## src/rtl/ext_mem_arbiter_if.sv

```systemverilog
// Bus bundle between I/D-cache requesters, the arbiter and external memory.
// slave: arbiter view; master: requester/memory view.
interface ext_mem_arbiter_if #(
  parameter int ADDR_W = 32,
  parameter int DATA_W = 256
);
  logic              req0_cs;
  logic              req0_we;
  logic [ADDR_W-1:0] req0_addr;
  logic [DATA_W-1:0] req0_data_i;
  logic [DATA_W-1:0] req0_data_o;
  logic              req0_ack;

  logic              req1_cs;
  logic              req1_we;
  logic [ADDR_W-1:0] req1_addr;
  logic [DATA_W-1:0] req1_data_i;
  logic [DATA_W-1:0] req1_data_o;
  logic              req1_ack;

  logic              ext_mem_cs;
  logic              ext_mem_we;
  logic [ADDR_W-1:0] ext_mem_addr;
  logic [DATA_W-1:0] ext_mem_data_o;
  logic [DATA_W-1:0] ext_mem_data_i;
  logic              ext_mem_ack;

  logic [1:0]        grant;

  modport slave (
    input  req0_cs, req0_we, req0_addr, req0_data_i,
    output req0_data_o, req0_ack,
    input  req1_cs, req1_we, req1_addr, req1_data_i,
    output req1_data_o, req1_ack,
    output ext_mem_cs, ext_mem_we, ext_mem_addr, ext_mem_data_o,
    input  ext_mem_data_i, ext_mem_ack,
    output grant
  );

  modport master (
    output req0_cs, req0_we, req0_addr, req0_data_i,
    input  req0_data_o, req0_ack,
    output req1_cs, req1_we, req1_addr, req1_data_i,
    input  req1_data_o, req1_ack,
    input  ext_mem_cs, ext_mem_we, ext_mem_addr, ext_mem_data_o,
    output ext_mem_data_i, ext_mem_ack,
    input  grant
  );
endinterface

```

## src/rtl/ext_mem_arbiter.sv

```systemverilog
// Two-port (I$=0, D$=1) external memory arbiter, alternating on ties.
// Ports: clk, rst (async active-low), bus (ext_mem_arbiter_if.slave).
module ext_mem_arbiter #(
  parameter int ADDR_W = 32,
  parameter int DATA_W = 256
) (
  input logic               clk,
  input logic               rst,
  ext_mem_arbiter_if.slave  bus
);

  typedef enum logic [1:0] {
    IDLE,
    SERVE0,
    SERVE1,
    RELEASE
  } state_t;

  state_t            state;
  state_t            state_nx;
  logic              last;
  logic              last_nx;
  logic              cap;
  logic              cap_sel;
  logic [ADDR_W-1:0] addr_q;
  logic              we_q;
  logic [DATA_W-1:0] data_q;

  always_comb begin
    state_nx = state;
    last_nx  = last;
    cap      = 1'b0;
    cap_sel  = 1'b0;
    unique case (state)
      IDLE: begin
        // port 0 wins unless it also won the previous tie
        if (bus.req0_cs && (!bus.req1_cs || last)) begin
          state_nx = SERVE0;
          cap      = 1'b1;
        end else if (bus.req1_cs) begin
          state_nx = SERVE1;
          cap      = 1'b1;
          cap_sel  = 1'b1;
        end
      end
      SERVE0: begin
        if (bus.ext_mem_ack) begin
          state_nx = RELEASE;
          last_nx  = 1'b0;
        end
      end
      SERVE1: begin
        if (bus.ext_mem_ack) begin
          state_nx = RELEASE;
          last_nx  = 1'b1;
        end
      end
      RELEASE: state_nx = IDLE;
      default: state_nx = IDLE;
    endcase
  end

  always_ff @(posedge clk or negedge rst) begin
    if (!rst) begin
      state  <= IDLE;
      last   <= 1'b1;
      addr_q <= '0;
      we_q   <= 1'b0;
      data_q <= '0;
    end else begin
      state <= state_nx;
      last  <= last_nx;
      if (cap) begin
        addr_q <= cap_sel ? bus.req1_addr   : bus.req0_addr;
        we_q   <= cap_sel ? bus.req1_we     : bus.req0_we;
        data_q <= cap_sel ? bus.req1_data_i : bus.req0_data_i;
      end
    end
  end

  assign bus.grant          = {state == SERVE1, state == SERVE0};
  assign bus.ext_mem_cs     = |bus.grant;
  assign bus.ext_mem_addr   = addr_q;
  assign bus.ext_mem_we     = we_q;
  assign bus.ext_mem_data_o = data_q;

  // an abandoned request (cs dropped) swallows its ack
  assign bus.req0_ack = bus.ext_mem_ack & bus.grant[0] & bus.req0_cs;
  assign bus.req1_ack = bus.ext_mem_ack & bus.grant[1] & bus.req1_cs;

  assign bus.req0_data_o = bus.req0_ack ? bus.ext_mem_data_i : '0;
  assign bus.req1_data_o = bus.req1_ack ? bus.ext_mem_data_i : '0;

endmodule

```

## src/flat_wrapper.sv

```systemverilog
// flat-port wrapper written by rule: the top's interface ports become plain ports
module ext_mem_arbiter_flat 
#(
  parameter int ADDR_W = 32,
  parameter int DATA_W = 256
)
  (clk, rst, bus_req0_cs, bus_req0_we, bus_req0_addr, bus_req0_data_i, bus_req0_data_o, bus_req0_ack, bus_req1_cs, bus_req1_we, bus_req1_addr, bus_req1_data_i, bus_req1_data_o, bus_req1_ack, bus_ext_mem_cs, bus_ext_mem_we, bus_ext_mem_addr, bus_ext_mem_data_o, bus_ext_mem_data_i, bus_ext_mem_ack, bus_grant);
  ext_mem_arbiter_if #(.ADDR_W(ADDR_W), .DATA_W(DATA_W)) bus_i ();
  input logic clk;
  input logic rst;
  input wire logic [$bits(bus_i.req0_cs)-1:0] bus_req0_cs;
  input wire logic [$bits(bus_i.req0_we)-1:0] bus_req0_we;
  input wire logic [$bits(bus_i.req0_addr)-1:0] bus_req0_addr;
  input wire logic [$bits(bus_i.req0_data_i)-1:0] bus_req0_data_i;
  output wire logic [$bits(bus_i.req0_data_o)-1:0] bus_req0_data_o;
  output wire logic [$bits(bus_i.req0_ack)-1:0] bus_req0_ack;
  input wire logic [$bits(bus_i.req1_cs)-1:0] bus_req1_cs;
  input wire logic [$bits(bus_i.req1_we)-1:0] bus_req1_we;
  input wire logic [$bits(bus_i.req1_addr)-1:0] bus_req1_addr;
  input wire logic [$bits(bus_i.req1_data_i)-1:0] bus_req1_data_i;
  output wire logic [$bits(bus_i.req1_data_o)-1:0] bus_req1_data_o;
  output wire logic [$bits(bus_i.req1_ack)-1:0] bus_req1_ack;
  output wire logic [$bits(bus_i.ext_mem_cs)-1:0] bus_ext_mem_cs;
  output wire logic [$bits(bus_i.ext_mem_we)-1:0] bus_ext_mem_we;
  output wire logic [$bits(bus_i.ext_mem_addr)-1:0] bus_ext_mem_addr;
  output wire logic [$bits(bus_i.ext_mem_data_o)-1:0] bus_ext_mem_data_o;
  input wire logic [$bits(bus_i.ext_mem_data_i)-1:0] bus_ext_mem_data_i;
  input wire logic [$bits(bus_i.ext_mem_ack)-1:0] bus_ext_mem_ack;
  output wire logic [$bits(bus_i.grant)-1:0] bus_grant;
  assign bus_i.req0_cs = bus_req0_cs;
  assign bus_i.req0_we = bus_req0_we;
  assign bus_i.req0_addr = bus_req0_addr;
  assign bus_i.req0_data_i = bus_req0_data_i;
  assign bus_req0_data_o = bus_i.req0_data_o;
  assign bus_req0_ack = bus_i.req0_ack;
  assign bus_i.req1_cs = bus_req1_cs;
  assign bus_i.req1_we = bus_req1_we;
  assign bus_i.req1_addr = bus_req1_addr;
  assign bus_i.req1_data_i = bus_req1_data_i;
  assign bus_req1_data_o = bus_i.req1_data_o;
  assign bus_req1_ack = bus_i.req1_ack;
  assign bus_ext_mem_cs = bus_i.ext_mem_cs;
  assign bus_ext_mem_we = bus_i.ext_mem_we;
  assign bus_ext_mem_addr = bus_i.ext_mem_addr;
  assign bus_ext_mem_data_o = bus_i.ext_mem_data_o;
  assign bus_i.ext_mem_data_i = bus_ext_mem_data_i;
  assign bus_i.ext_mem_ack = bus_ext_mem_ack;
  assign bus_grant = bus_i.grant;
  ext_mem_arbiter #(.ADDR_W(ADDR_W), .DATA_W(DATA_W)) u_core (.clk(clk), .rst(rst), .bus(bus_i));
endmodule
```

## config.mk

```make
export PLATFORM = ihp-sg13g2
export DESIGN_NAME = ext_mem_arbiter_flat
export DESIGN_NICKNAME = d
export VERILOG_FILES = /design/src/rtl/ext_mem_arbiter_if.sv /design/src/rtl/ext_mem_arbiter.sv /design/src/flat_wrapper.sv
export SDC_FILE = /design/constraint.sdc
export NUM_CORES = 1
export LEC_CHECK = 0
export BUFFER_PORTS_ARGS = -buffer_cell sg13g2_buf_1
export CAP_MARGIN = 20
export CORE_AREA = 20 20 546 549
export DETAILED_ROUTE_END_ITERATION = 12
export DIE_AREA = 0 0 566 569
export GPL_TIMING_DRIVEN = 0
export SYNTH_ARGS = -nofsm -noshare
export SYNTH_HDL_FRONTEND = slang
export SYNTH_SLANG_ARGS = --single-unit
```

## constraint.sdc

```tcl
create_clock -name clk -period 1.51 [get_ports clk]
set_input_delay 0.0755 -clock clk [delete_from_list [all_inputs] [get_ports clk]]
set_output_delay 0.0755 -clock clk [all_outputs]
set_load 0.1 [all_outputs]
```

# Word level (Yosys, flattened, before mapping)
# Cells that the tools add are included.
[word_totals]
mem_bits_rw = 0
latch_bits = 0
ff_bits = 292
romBits = 0
input_bits = 839
wordCells = 41
out_inout_bits = 806
mem_count = 0
[op_classes]
bitwise = 4
add_sub_neg = 0
eq_ne = 7
magnitude_cmp = 0
multipliers = 0
reduce_logical = 8
n_div = 0
n_mux = 17
shifts = 0
[ops]
columns = ["operator", "count"]
rows = [
  ["2-to-1 mux 256 bit", 3],
  ["2-to-1 mux 32 bit", 1],
  ["2-to-1 mux 1 bit", 8],
  ["2-to-1 mux 2 bit", 3],
  ["one-hot mux 2 bit (3 select lines)", 1],
  ["bitwise AND 1 bit", 4],
  ["equality test 2 bit, second input constant", 2],
  ["inequality test 2 bit, second input constant", 2],
  ["inequality test 3 x 2 -> 1 bit, second input constant", 1],
  ["AND reduction 3 bit", 1],
  ["equality test 2 x 1 -> 1 bit, second input constant", 1],
  ["zero test 2 bit", 1],
  ["inequality test 2 x 1 -> 1 bit, second input constant", 1],
  ["one-hot mux 1 bit (2 select lines)", 1],
  ["AND reduction 2 bit", 1],
  ["nonzero test 2 bit", 1],
  ["OR reduction 2 bit", 1],
  ["logical AND 1 bit", 1],
  ["zero test 1 bit", 1],
  ["logical OR 1 bit", 1],
]

# Longest topological paths before layout
# Gate-level depths: netlist of run 1.
[depth]
word_depth = 6
ltp_mapped = 8
depth_no_buf = 4

# Worst setup path after synthesis of run 1
# Ideal clock, no wire load.
[synth_path]
kind = "register to output"
from = "reg u_core.state[0]"
to = "out bus_req0_data_o[246]"
path_slack_ps = -185
required_time_ps = 1434
n_path_buf = 3
stages_incl_launch_ff = 7
arrival_ps = 1619
path_cell_list = "dfrbpq_1 > buf_8 > nor2b_2 > and3_1 > buf_4 > buf_2 > and2_1"
[synth_between]
elab_chain_cells = 4
[synth_lines]
columns = ["item", "line_no", "text"]
rows = [
  ["start: declaration", "ext_mem_arbiter.sv:19", "state_t state;"],
  ["start signal: assignment", "ext_mem_arbiter.sv:71", "state <= state_nx;"],
  ["equality test 2 x 1 -> 1 bit", "ext_mem_arbiter.sv:81", "assign bus.grant = {state == SERVE1, state == SERVE0};"],
  ["named net bus_grant[0]", "flat_wrapper.sv:29", "output wire logic [$bits(bus_i.grant)-1:0] bus_grant;"],
  ["bitwise AND 1 bit (2 in a row)", "ext_mem_arbiter.sv:88", "assign bus.req0_ack = bus.ext_mem_ack & bus.grant[0] & bus.req0_cs;"],
  ["named net bus_req0_ack", "flat_wrapper.sv:16", "output wire logic [$bits(bus_i.req0_ack)-1:0] bus_req0_ack;"],
  ["2-to-1 mux 256 bit", "ext_mem_arbiter.sv:91", "assign bus.req0_data_o = bus.req0_ack ? bus.ext_mem_data_i : '0;"],
  ["end: declaration", "flat_wrapper.sv:15", "output wire logic [$bits(bus_i.req0_data_o)-1:0] bus_req0_data_o;"],
]
# The timed path passes the listed nets, and every way through them passes these cells.

# Final worst setup path of run 1
[layout_path]
from = "reg u_core.state[1]"
to = "out bus_req1_data_o[174]"
[layout_between]
elab_chain_cells = 4
[layout_lines]
columns = ["item", "line_no", "text"]
rows = [
  ["equality test 2 bit", "ext_mem_arbiter.sv:81", ""],
  ["bitwise AND 1 bit (2 in a row)", "ext_mem_arbiter.sv:89", "assign bus.req1_ack = bus.ext_mem_ack & bus.grant[1] & bus.req1_cs;"],
  ["2-to-1 mux 256 bit", "ext_mem_arbiter.sv:92", "assign bus.req1_data_o = bus.req1_ack ? bus.ext_mem_data_i : '0;"],
  ["end: declaration", "flat_wrapper.sv:21", "output wire logic [$bits(bus_i.req1_data_o)-1:0] bus_req1_data_o;"],
]
# Every way passes these cells.

==> results.ini, run 1 <==
[run_status]
status=finished, violations left
violations=setup timing

[drt]
drt.antenna.violating_nets=0
drtPass1Iterations=5
drtIter0Drc=3207
route.metal3.wl_um=115000
post-route-drc-count=0
metal4WireLength_um=43200
viasPerCell=6.67
metal2_length_um=141000
avgRoutedWirePerCell_um=76.3
vias=26500
routed_wirelength_um=303000

[floorplan]
die_y_um=569
core_um2=276000
die_area_um2=322000
initial_core_util_pct=11.6
rows=139
fp.dieW_um=566
nWellTaps=0
pin_count=1645

[yosys]
synth_top_area_share_pct=44.6
syn_area_per_cell_um2=20.9
synth.distinct_cells=19
syn_inst=1531
synth_top_area_cell=dfrbpq_1
netlist_top_cells_area=dfrbpq_1 45%, mux2_1 33%, and2_1 14%
syn_area_um2=32100
synth_seq_cells=292
synth_warnings=1
ys_seq_area_share_pct=44.6
synth_nets=2370

[clock_network]
clock_path_buffers=3
htreeDepth=3
cts-root-buf=buf_16
cts_made_buffers=46
cts_num_sinks=292
clk_pin_slew_ns=0.03
cts_tree=done
insertion_delay_ns=0.31

[timing]
clock.fmax_mhz=593
drv_fanout=0
slew_headroom_pct=75.8
hold_violations=0
finalSetupViolations=704
final.setup_skew_ns=0.0282
finalHoldWorstSlack_ns=0.0788
worstMarginPinSlew_ns=0.607
fin_ws_ns=-0.177
min_period_ns=1.69
drv_slew=0
rsz0062_at_grt=true
fin_crit_sh_pct=112

[setup_path]
r2r_slack_ns=-0.16
cp_max_fo=8
endpoint_kind=output pin
timing.rr.start=u_core.state[1]
critPathArrivalTime_ns=1.61
cp.required_ns=1.43
criticalPathCategory=flop to output pin
rr_worst_depth=10
timing.rr.end=u_core.bus.ext_mem_data_o[68]
cp-start-kind=flop

[grt]
antenna_found_initial=172
grt_max_degree=11
grt_pass1_vias=23700
grt_pass1_wl_um=351000
track_usage_pct=11.1
grt-ovfl-total=0

[worst_hold_path]
hold_path.startpoint=bus_req0_data_i[148]
whs_endpoint=u_core.bus.ext_mem_data_o[148]
whs_path_depth=3
holdCritPathClass=primary input to flop

[place]
post-place-cells=3328
dp_hpwl_um=250000
dpl_cell_area_um2=45500
place.gp.congestion=0.829
io_buffers=1642

[final_layout]
final_cell_mix=1252 x buf_1, 578 x mux2_1, 446 x dlygate4sd3_1
drive_gt1_share_pct=29.9
areaGrowthSynthToFinish_pct=127
final_cells=3970
fillerInstances=17800
layout_commonest_cell=buf_1
design_area_um2=72700
layout.nets=4726

[flow_run]
maxCapViolations=0

[power]
p_leak_nw=13900
power_density_nw_per_um2=840
ir_drop_v=0.0178

state kept, by name (all words and copies together), names as in the netlist:
register	flops
u_core.last	1
u_core.bus.ext_mem_we	1
u_core.bus.ext_mem_data_o	256
u_core.bus.ext_mem_addr	32
u_core.state	2
critical path, cell delays in order (launching register included):
cell and delay (ns):
dfrbpq_1 0.18, buf_8 0.08, nor2b_2 0.10, and3_2 0.18, buf_16 0.11, buf_16 0.09, buf_16 0.09, buf_16 0.08
buf_16 0.07, and2_2 0.17, buf_16 0.12
kinds of logic after synthesis:
| family | after synthesis | share of synthesized area [%] |
|---|---|---|
| AO/OA/AOI/OAI | 6 | 0.181 |
| buffers and inverters | 131 | 7.64 |
| flip-flops | 292 | 44.6 |
| multiplexers | 578 | 32.7 |
| AND/OR/NAND/NOR | 524 | 14.9 |
Yosys cell counts (all sizes together):
| cell type | number |
|---|---|
| and3 | 2 |
| nand2 | 2 |
| and2 | 512 |
| nor2b | 2 |
| mux2 | 578 |
| nor2 | 1 |
| a21oi | 2 |
| inv | 2 |
| dfrbpq | 292 |
| nand3 | 1 |
| a22oi | 2 |
| or2 | 1 |
| nand2b | 3 |
| buf | 129 |
| o21ai | 2 |
per-stage QoR:
stage | total power [mW] | utilization, % | setup WS, ns | TNS [ns]
floorplan | 40.8 | - | -0.100 | -1.75
global placement | 47.5 | 16.1 | -6.52 | -1769.44
detailed placement | 47.8 | 16.5 | -1.00 | -281.51
CTS | 58.6 | 23.4 | -0.297 | -116.09
global route | 62.2 | 26.3 | -0.502 | -268.89
finish | 61.1 | 26.3 | -0.177 | -57.36
power breakdown:
| part | internal, mW | switching, mW |
|---|---|---|
| sequential | 15.9 | 1.46 |
| combinational | 11.7 | 24.7 |
| clock | 4.72 | 2.55 |
| total | 32.3 | 28.7 |
what timing repair did:
item | CTS | global route
endpoints found under the setup margin | 737 | 769
gates resized for setup | 1893 | 334
endpoints found under the hold margin | 175 | 126
setup buffers | 19 | 44
hold buffers | 259 | 187
pin swaps | 20 | 3
layer usage:
layer	global-route usage, %	part of all wire [%]
Metal2	25.0	47
Metal3	15.5	38
Metal4	4.94	14
Metal5	0.234	1.0
worst max-delay path by stage:
| stage | depth (start not counted) | slack, ns | start | to |
|---|---|---|---|---|
| after global placement | 1 | -6.52 | rst | u_core.bus.ext_mem_data_o[136] |
| after CTS | 10 | -0.30 | u_core.state[0] | bus_req0_data_o[16] |
| after global routing | 10 | -0.50 | u_core.state[1] | bus_req1_data_o[174] |
| after detailed placement | 10 | -1.00 | u_core.state[0] | bus_req0_data_o[231] |
| after floorplan | 7 | -0.10 | u_core.state[0] | bus_req0_data_o[236] |
| final | 10 | -0.18 | u_core.state[1] | bus_req1_data_o[174] |
final cells by class:
cell class / count / area (um^2) / share of cell area [%]
Multi-Input combinational cell: 1108 / 16000 / 22.0
Clock buffer: 49 / 2220 / 3.06
Clock inverter: 3 / 18.1 / 0.0250
Sequential cell: 292 / 14300 / 19.7
Buffer: 123 / 4070 / 5.59
Timing Repair Buffer: 2314 / 35700 / 49.1
Antenna cell: 79 / 430 / 0.591
Inverter: 2 / 10.9 / 0.0150
Note: power is estimated with default switching activity, not from simulation.
==> inputs of run 2 (changes only) <==
- SETUP_SLACK_MARGIN: unset -> 0.4
==> results.ini, run 2 (same netlist as run 1, synthesis figures left out) <==
[worst_hold_path]
hold_path.startpoint=bus_req1_data_i[152]
holdCritPathClass=primary input to flop
whs_path_depth=3
whs_endpoint=u_core.bus.ext_mem_data_o[152]

[setup_path]
cp-start-kind=flop
timing.rr.start=u_core.state[0]
timing.rr.end=u_core.bus.ext_mem_data_o[80]
critPathArrivalTime_ns=1.96
cp.required_ns=1.68
criticalPathCategory=flop to flop
endpoint_kind=flop
r2r_slack_ns=-0.27
rr_worst_depth=11
cp_max_fo=8

[drt]
drt.antenna.violating_nets=0
vias=25900
avgRoutedWirePerCell_um=76.4
post-route-drc-count=0
drtIter0Drc=2855
viasPerCell=6.62
drtPass1Iterations=5
routed_wirelength_um=299000

[final_layout]
layout.nets=4684
fillerInstances=18000
multi_input_area_um2=16100
drive_gt1_share_pct=31.3
final_core_util_pct=25.4
final_cells=3920
regArea_um2=14300
areaGrowthSynthToFinish_pct=119
layout_commonest_cell=buf_1
final_cell_mix=1260 x buf_1, 578 x mux2_1, 422 x and2_2
largest_reg_flops=256

[grt]
grt.metal3_usage_pct=16.0
grt.metal2_usage_pct=25.2
antenna_found_initial=160
grt-ovfl-total=0
top_usage_layer=Metal2
track_usage_pct=11.0
grt_pass1_vias=23800
grt_max_degree=11
metal4_usage_pct=3.46
grt_pass1_wl_um=347000

[timing]
drv_fanout=1
finalSetupViolations=690
min_period_ns=1.78
fin_crit_sh_pct=118
drv_slew=0
final.setup_skew_ns=0.0271
clock.fmax_mhz=560
slew_headroom_pct=71.6
fin_ws_ns=-0.275
hold_violations=0
worstMarginPinSlew_ns=0.712
rsz0062_at_grt=true

[floorplan]
core_um2=276000
rows=139
fp.dieW_um=566
nWellTaps=0
pin_count=1645
die_y_um=569
initial_core_util_pct=11.6
die_area_um2=322000

[clock_network]
insertion_delay_ns=0.31
htreeDepth=3
clk_pin_slew_ns=0.03
cts-root-buf=buf_16
clock_path_buffers=3
cts_num_sinks=292
cts_tree=done
cts_made_buffers=46

[flow_run]
maxCapViolations=0

[place]
io_buffers=1642
post-place-cells=3333
place.gp.congestion=0.818
dp_hpwl_um=249000

[power]
finalPower_mw=61.0
p_leak_nw=14000
ir_drop_v=0.0391
power_density_nw_per_um2=871

[run_status]
status=finished, violations left
violations=fanout limit, setup timing

[run 2: changes by cell type in the layout (fill, tap and decap cells not counted), moves of 2 or more]
cell           change
antennanp          -6
buf_1              +8
buf_2             +30
inv_1              -2
buf_4             +11
dlygate4sd3_1     -41
and2_2            +52
buf_16            -61
buf_8             +11
and2_1            -52
[run 2: final cells by class]
type	count	share of cell area, %
diodes	73	0.567
plain buffers	129	5.85
clock buffers	49	3.17
clock inverters	1	0.0155
inverters	2	0.0155
multi-input cells	1108	22.9
flip-flops and latches	292	20.4
repair buffers	2266	47.0
[run 2: critical path, cell delays in order (launching register included)]
cell	delay, ns
dfrbpq_1	0.18
buf_8	0.08
buf_2	0.08
nor2_2	0.08
nand3_1	0.13
buf_8	0.14
buf_8	0.09
buf_16	0.10
buf_16	0.09
buf_1	0.30
mux2_1	0.23
mux2_1	0.15
[run 2: repair_timing]
item | in CTS | in global routing
setup buffers | 11 | 41
resized for setup | 1528 | 423
endpoints found under the hold margin | 201 | 91
pin swaps | 8 | 5
setup endpoints to repair | 1079 | 1186
hold buffers | 291 | 114
[run 2: report_power, final]
group | switching (mW) | internal (mW) | total, mW
Combinational | 24.9 | 11.3 | 36.2
Clock | 2.63 | 4.73 | 7.37
Sequential | 1.53 | 15.9 | 17.5
[run 2: metal layers]
layer | vias to the layer above | wire [um]
Metal1 | 10100 | -
Metal2 | 12900 | 141000
Metal3 | 2427 | 118000
Metal4 | 488 | 36100
Metal5 | - | 3710
[run 2: worst max-delay path by stage]
stage	from	to	slack [ns]
after CTS	u_core.state[0]	bus_req0_data_o[81]	-0.30
after global placement	rst	u_core.bus.ext_mem_data_o[197]	-6.83
final	u_core.state[0]	u_core.bus.ext_mem_data_o[80]	-0.27
after global routing	u_core.state[0]	bus_req1_data_o[195]	-0.47
after detailed placement	u_core.state[0]	bus_req0_data_o[43]	-0.78
after floorplan	u_core.state[0]	bus_req0_data_o[116]	0.04
[run 2: metrics by stage]
stage                     area [um^2]  worst slack (ns)  hold WS, ns   TNS, ns
after floorplan                 33000            0.0384        0.173         0
after global placement          44900             -6.83        0.281  -1792.36
after detailed placement        46100            -0.779        0.290   -285.42
after CTS                       62500            -0.301    0.0000786   -128.49
after global routing            70000            -0.467      -0.0108   -251.75
final                           70100            -0.275       0.0770    -57.78
==> inputs of run 3 (changes only) <==
--- a/config.mk
+++ b/config.mk
@@ -8,8 +8,9 @@
 export BUFFER_PORTS_ARGS = -buffer_cell sg13g2_buf_1
 export CAP_MARGIN = 20
-export CORE_AREA = 20 20 546 549
+export CORE_AREA = 20 20 536 539
 export DETAILED_ROUTE_END_ITERATION = 12
-export DIE_AREA = 0 0 566 569
+export DIE_AREA = 0 0 556 559
 export GPL_TIMING_DRIVEN = 0
+export PLACE_DENSITY = 0.39
 export SETUP_SLACK_MARGIN = 0.4
 export SYNTH_ARGS = -nofsm -noshare
==> constraint.sdc (replaced) <==
create_clock -name clk -period 1.51 [get_ports clk]
set_input_delay 0.302 -clock clk [delete_from_list [all_inputs] [get_ports clk]]
set_output_delay 0.302 -clock clk [all_outputs]
set_load 0.1 [all_outputs]
==> results.ini, run 3 (same netlist as run 1, synthesis figures left out) <==
[setup_path]
cp.required_ns=1.21
cp_max_fo=8
cp-start-kind=flop
endpoint_kind=output pin
critPathArrivalTime_ns=1.56
criticalPathCategory=flop to output pin

[clock_network]
clock_path_buffers=3
cts_tree=done
cts-root-buf=buf_16
clk_pin_slew_ns=0.03
hold_buffers=0
cts_num_sinks=292
htreeDepth=3
insertion_delay_ns=0.31
cts_made_buffers=46

[run_status]
violations=setup timing
status=finished, violations left

[timing]
fin_setup_tns_ns=-123.89
fin_ws_ns=-0.349
final.setup_skew_ns=0.0185
min_period_ns=1.86
hold_violations=0
drv_fanout=0
slew_headroom_pct=76.6
drv_slew=0
rsz0062_at_grt=true
finalSetupViolations=536
clock.fmax_mhz=538
worstMarginPinSlew_ns=0.588
fin_crit_sh_pct=123
finalHoldWorstSlack_ns=0.168

[drt]
viasPerCell=5.96
post-route-drc-count=0
route.metal3.wl_um=118000
avgRoutedWirePerCell_um=69.1
metal2_length_um=105000
metal4WireLength_um=8440
vias=20600
drtPass1Iterations=5
routed_wirelength_um=239000
drtIter0Drc=1202
drt.antenna.violating_nets=0

[final_layout]
layout_commonest_cell=buf_1
largest_reg_flops=256
areaGrowthSynthToFinish_pct=105
final_cell_mix=1201 x buf_1, 572 x mux2_1, 453 x buf_8
drive_gt1_share_pct=36.4
final_cells=3462
layout.nets=4293

[worst_hold_path]
holdCritPathClass=primary input to flop

[power]
netSwitchingPower_mw=28.2
p_leak_nw=13400
power_density_nw_per_um2=921
ir_drop_v=0.0246
switching_share_pct=46.6
p_clk_share_pct=12.3
pwr-share-comb_pct=59.3
p_seq_share_pct=28.4
p_int_mw=32.3

[flow_run]
maxCapViolations=0

[place]
post-place-cells=3336
io_buffers=1642
dp_hpwl_um=213000
place.gp.congestion=0.738

[grt]
track_usage_pct=9.42
grt_max_degree=11
grt_pass1_wl_um=289000
grt_pass1_vias=22000
antenna_found_initial=64
grt-ovfl-total=0

[floorplan]
initial_core_util_pct=12.1
core_um2=265000
fp.dieW_um=556
rows=136
die_y_um=559
die_area_um2=311000
nWellTaps=0
pin_count=1645

[run 3: metrics by stage]
stage               utilization (%)  power, mW  worst slack [ns]  cell area, um^2
floorplan                         -       41.0            -0.188            33300
global placement               17.1       48.4             -7.60            45200
detailed placement             17.5       48.4             -1.04            46400
CTS                            23.5       59.5            -0.458            62300
global route                   24.8       62.3            -0.515            65600
finish                         24.8       60.5            -0.349            65600
[run 3: what timing repair did]
action	4_1_cts	5_1_grt
gates resized for setup	1974	274
setup buffers	27	40
endpoints found under the setup margin	1362	1222
pin swaps	18	4
[run 3: worst paths after layout]
check                                          startpoint                             end  slack [ns]  depth (start not counted)
max reg2reg                               u_core.state[0]    u_core.bus.ext_mem_data_o[2]       -0.04                         13
min in group asynchronous                             rst  u_core.bus.ext_mem_data_o[240]        0.45                          2
max in group asynchronous                             rst  u_core.bus.ext_mem_data_o[158]        0.18                          5
min reg2reg                u_core.bus.ext_mem_data_o[150]  u_core.bus.ext_mem_data_o[150]        0.31                          1
max                                       u_core.state[0]             bus_req0_data_o[59]       -0.35                         10
min                                           bus_req1_cs                 u_core.state[1]        0.17                          3
[run 3: worst max-delay path: stages, from the launching register on]
cell and delay [ns]:
dfrbpq_1 0.19, buf_8 0.07, nor2b_2 0.10, and3_1 0.13, buf_8 0.11, buf_16 0.08, buf_2 0.10, buf_16 0.08
buf_16 0.06, and2_2 0.16, buf_8 0.14
[run 3: power by group through the flow]
stage / Combinational, mW / Clock (mW) / Sequential, mW
after floorplan: 10.8 / 0 / 30.2
after global placement: 30.8 / 0 / 17.6
after detailed placement: 31.2 / 0 / 17.2
after CTS: 34.6 / 7.59 / 17.2
after global routing: 36.9 / 7.89 / 17.5
final: 35.8 / 7.44 / 17.2
[run 3: cell type report]
cell class	count	area [um^2]
Clock buffer	49	2220
Antenna cell	6	32.7
Multi-Input combinational cell	1108	16000
Fill cell	17700	199000
Clock inverter	1	10.9
Buffer	129	4520
Sequential cell	292	14300
Inverter	2	10.9
Timing Repair Buffer	1875	28500
[run 3: layer usage]
metal / share of wire, % / GRT usage [%] / up-vias
Metal2: 44 / 18.9 / 10200
Metal4: 3.5 / 0.618 / 261
Metal5: 3.4 / 1.21 / -
Metal1: - / - / 9277
Metal3: 49 / 17.0 / 882
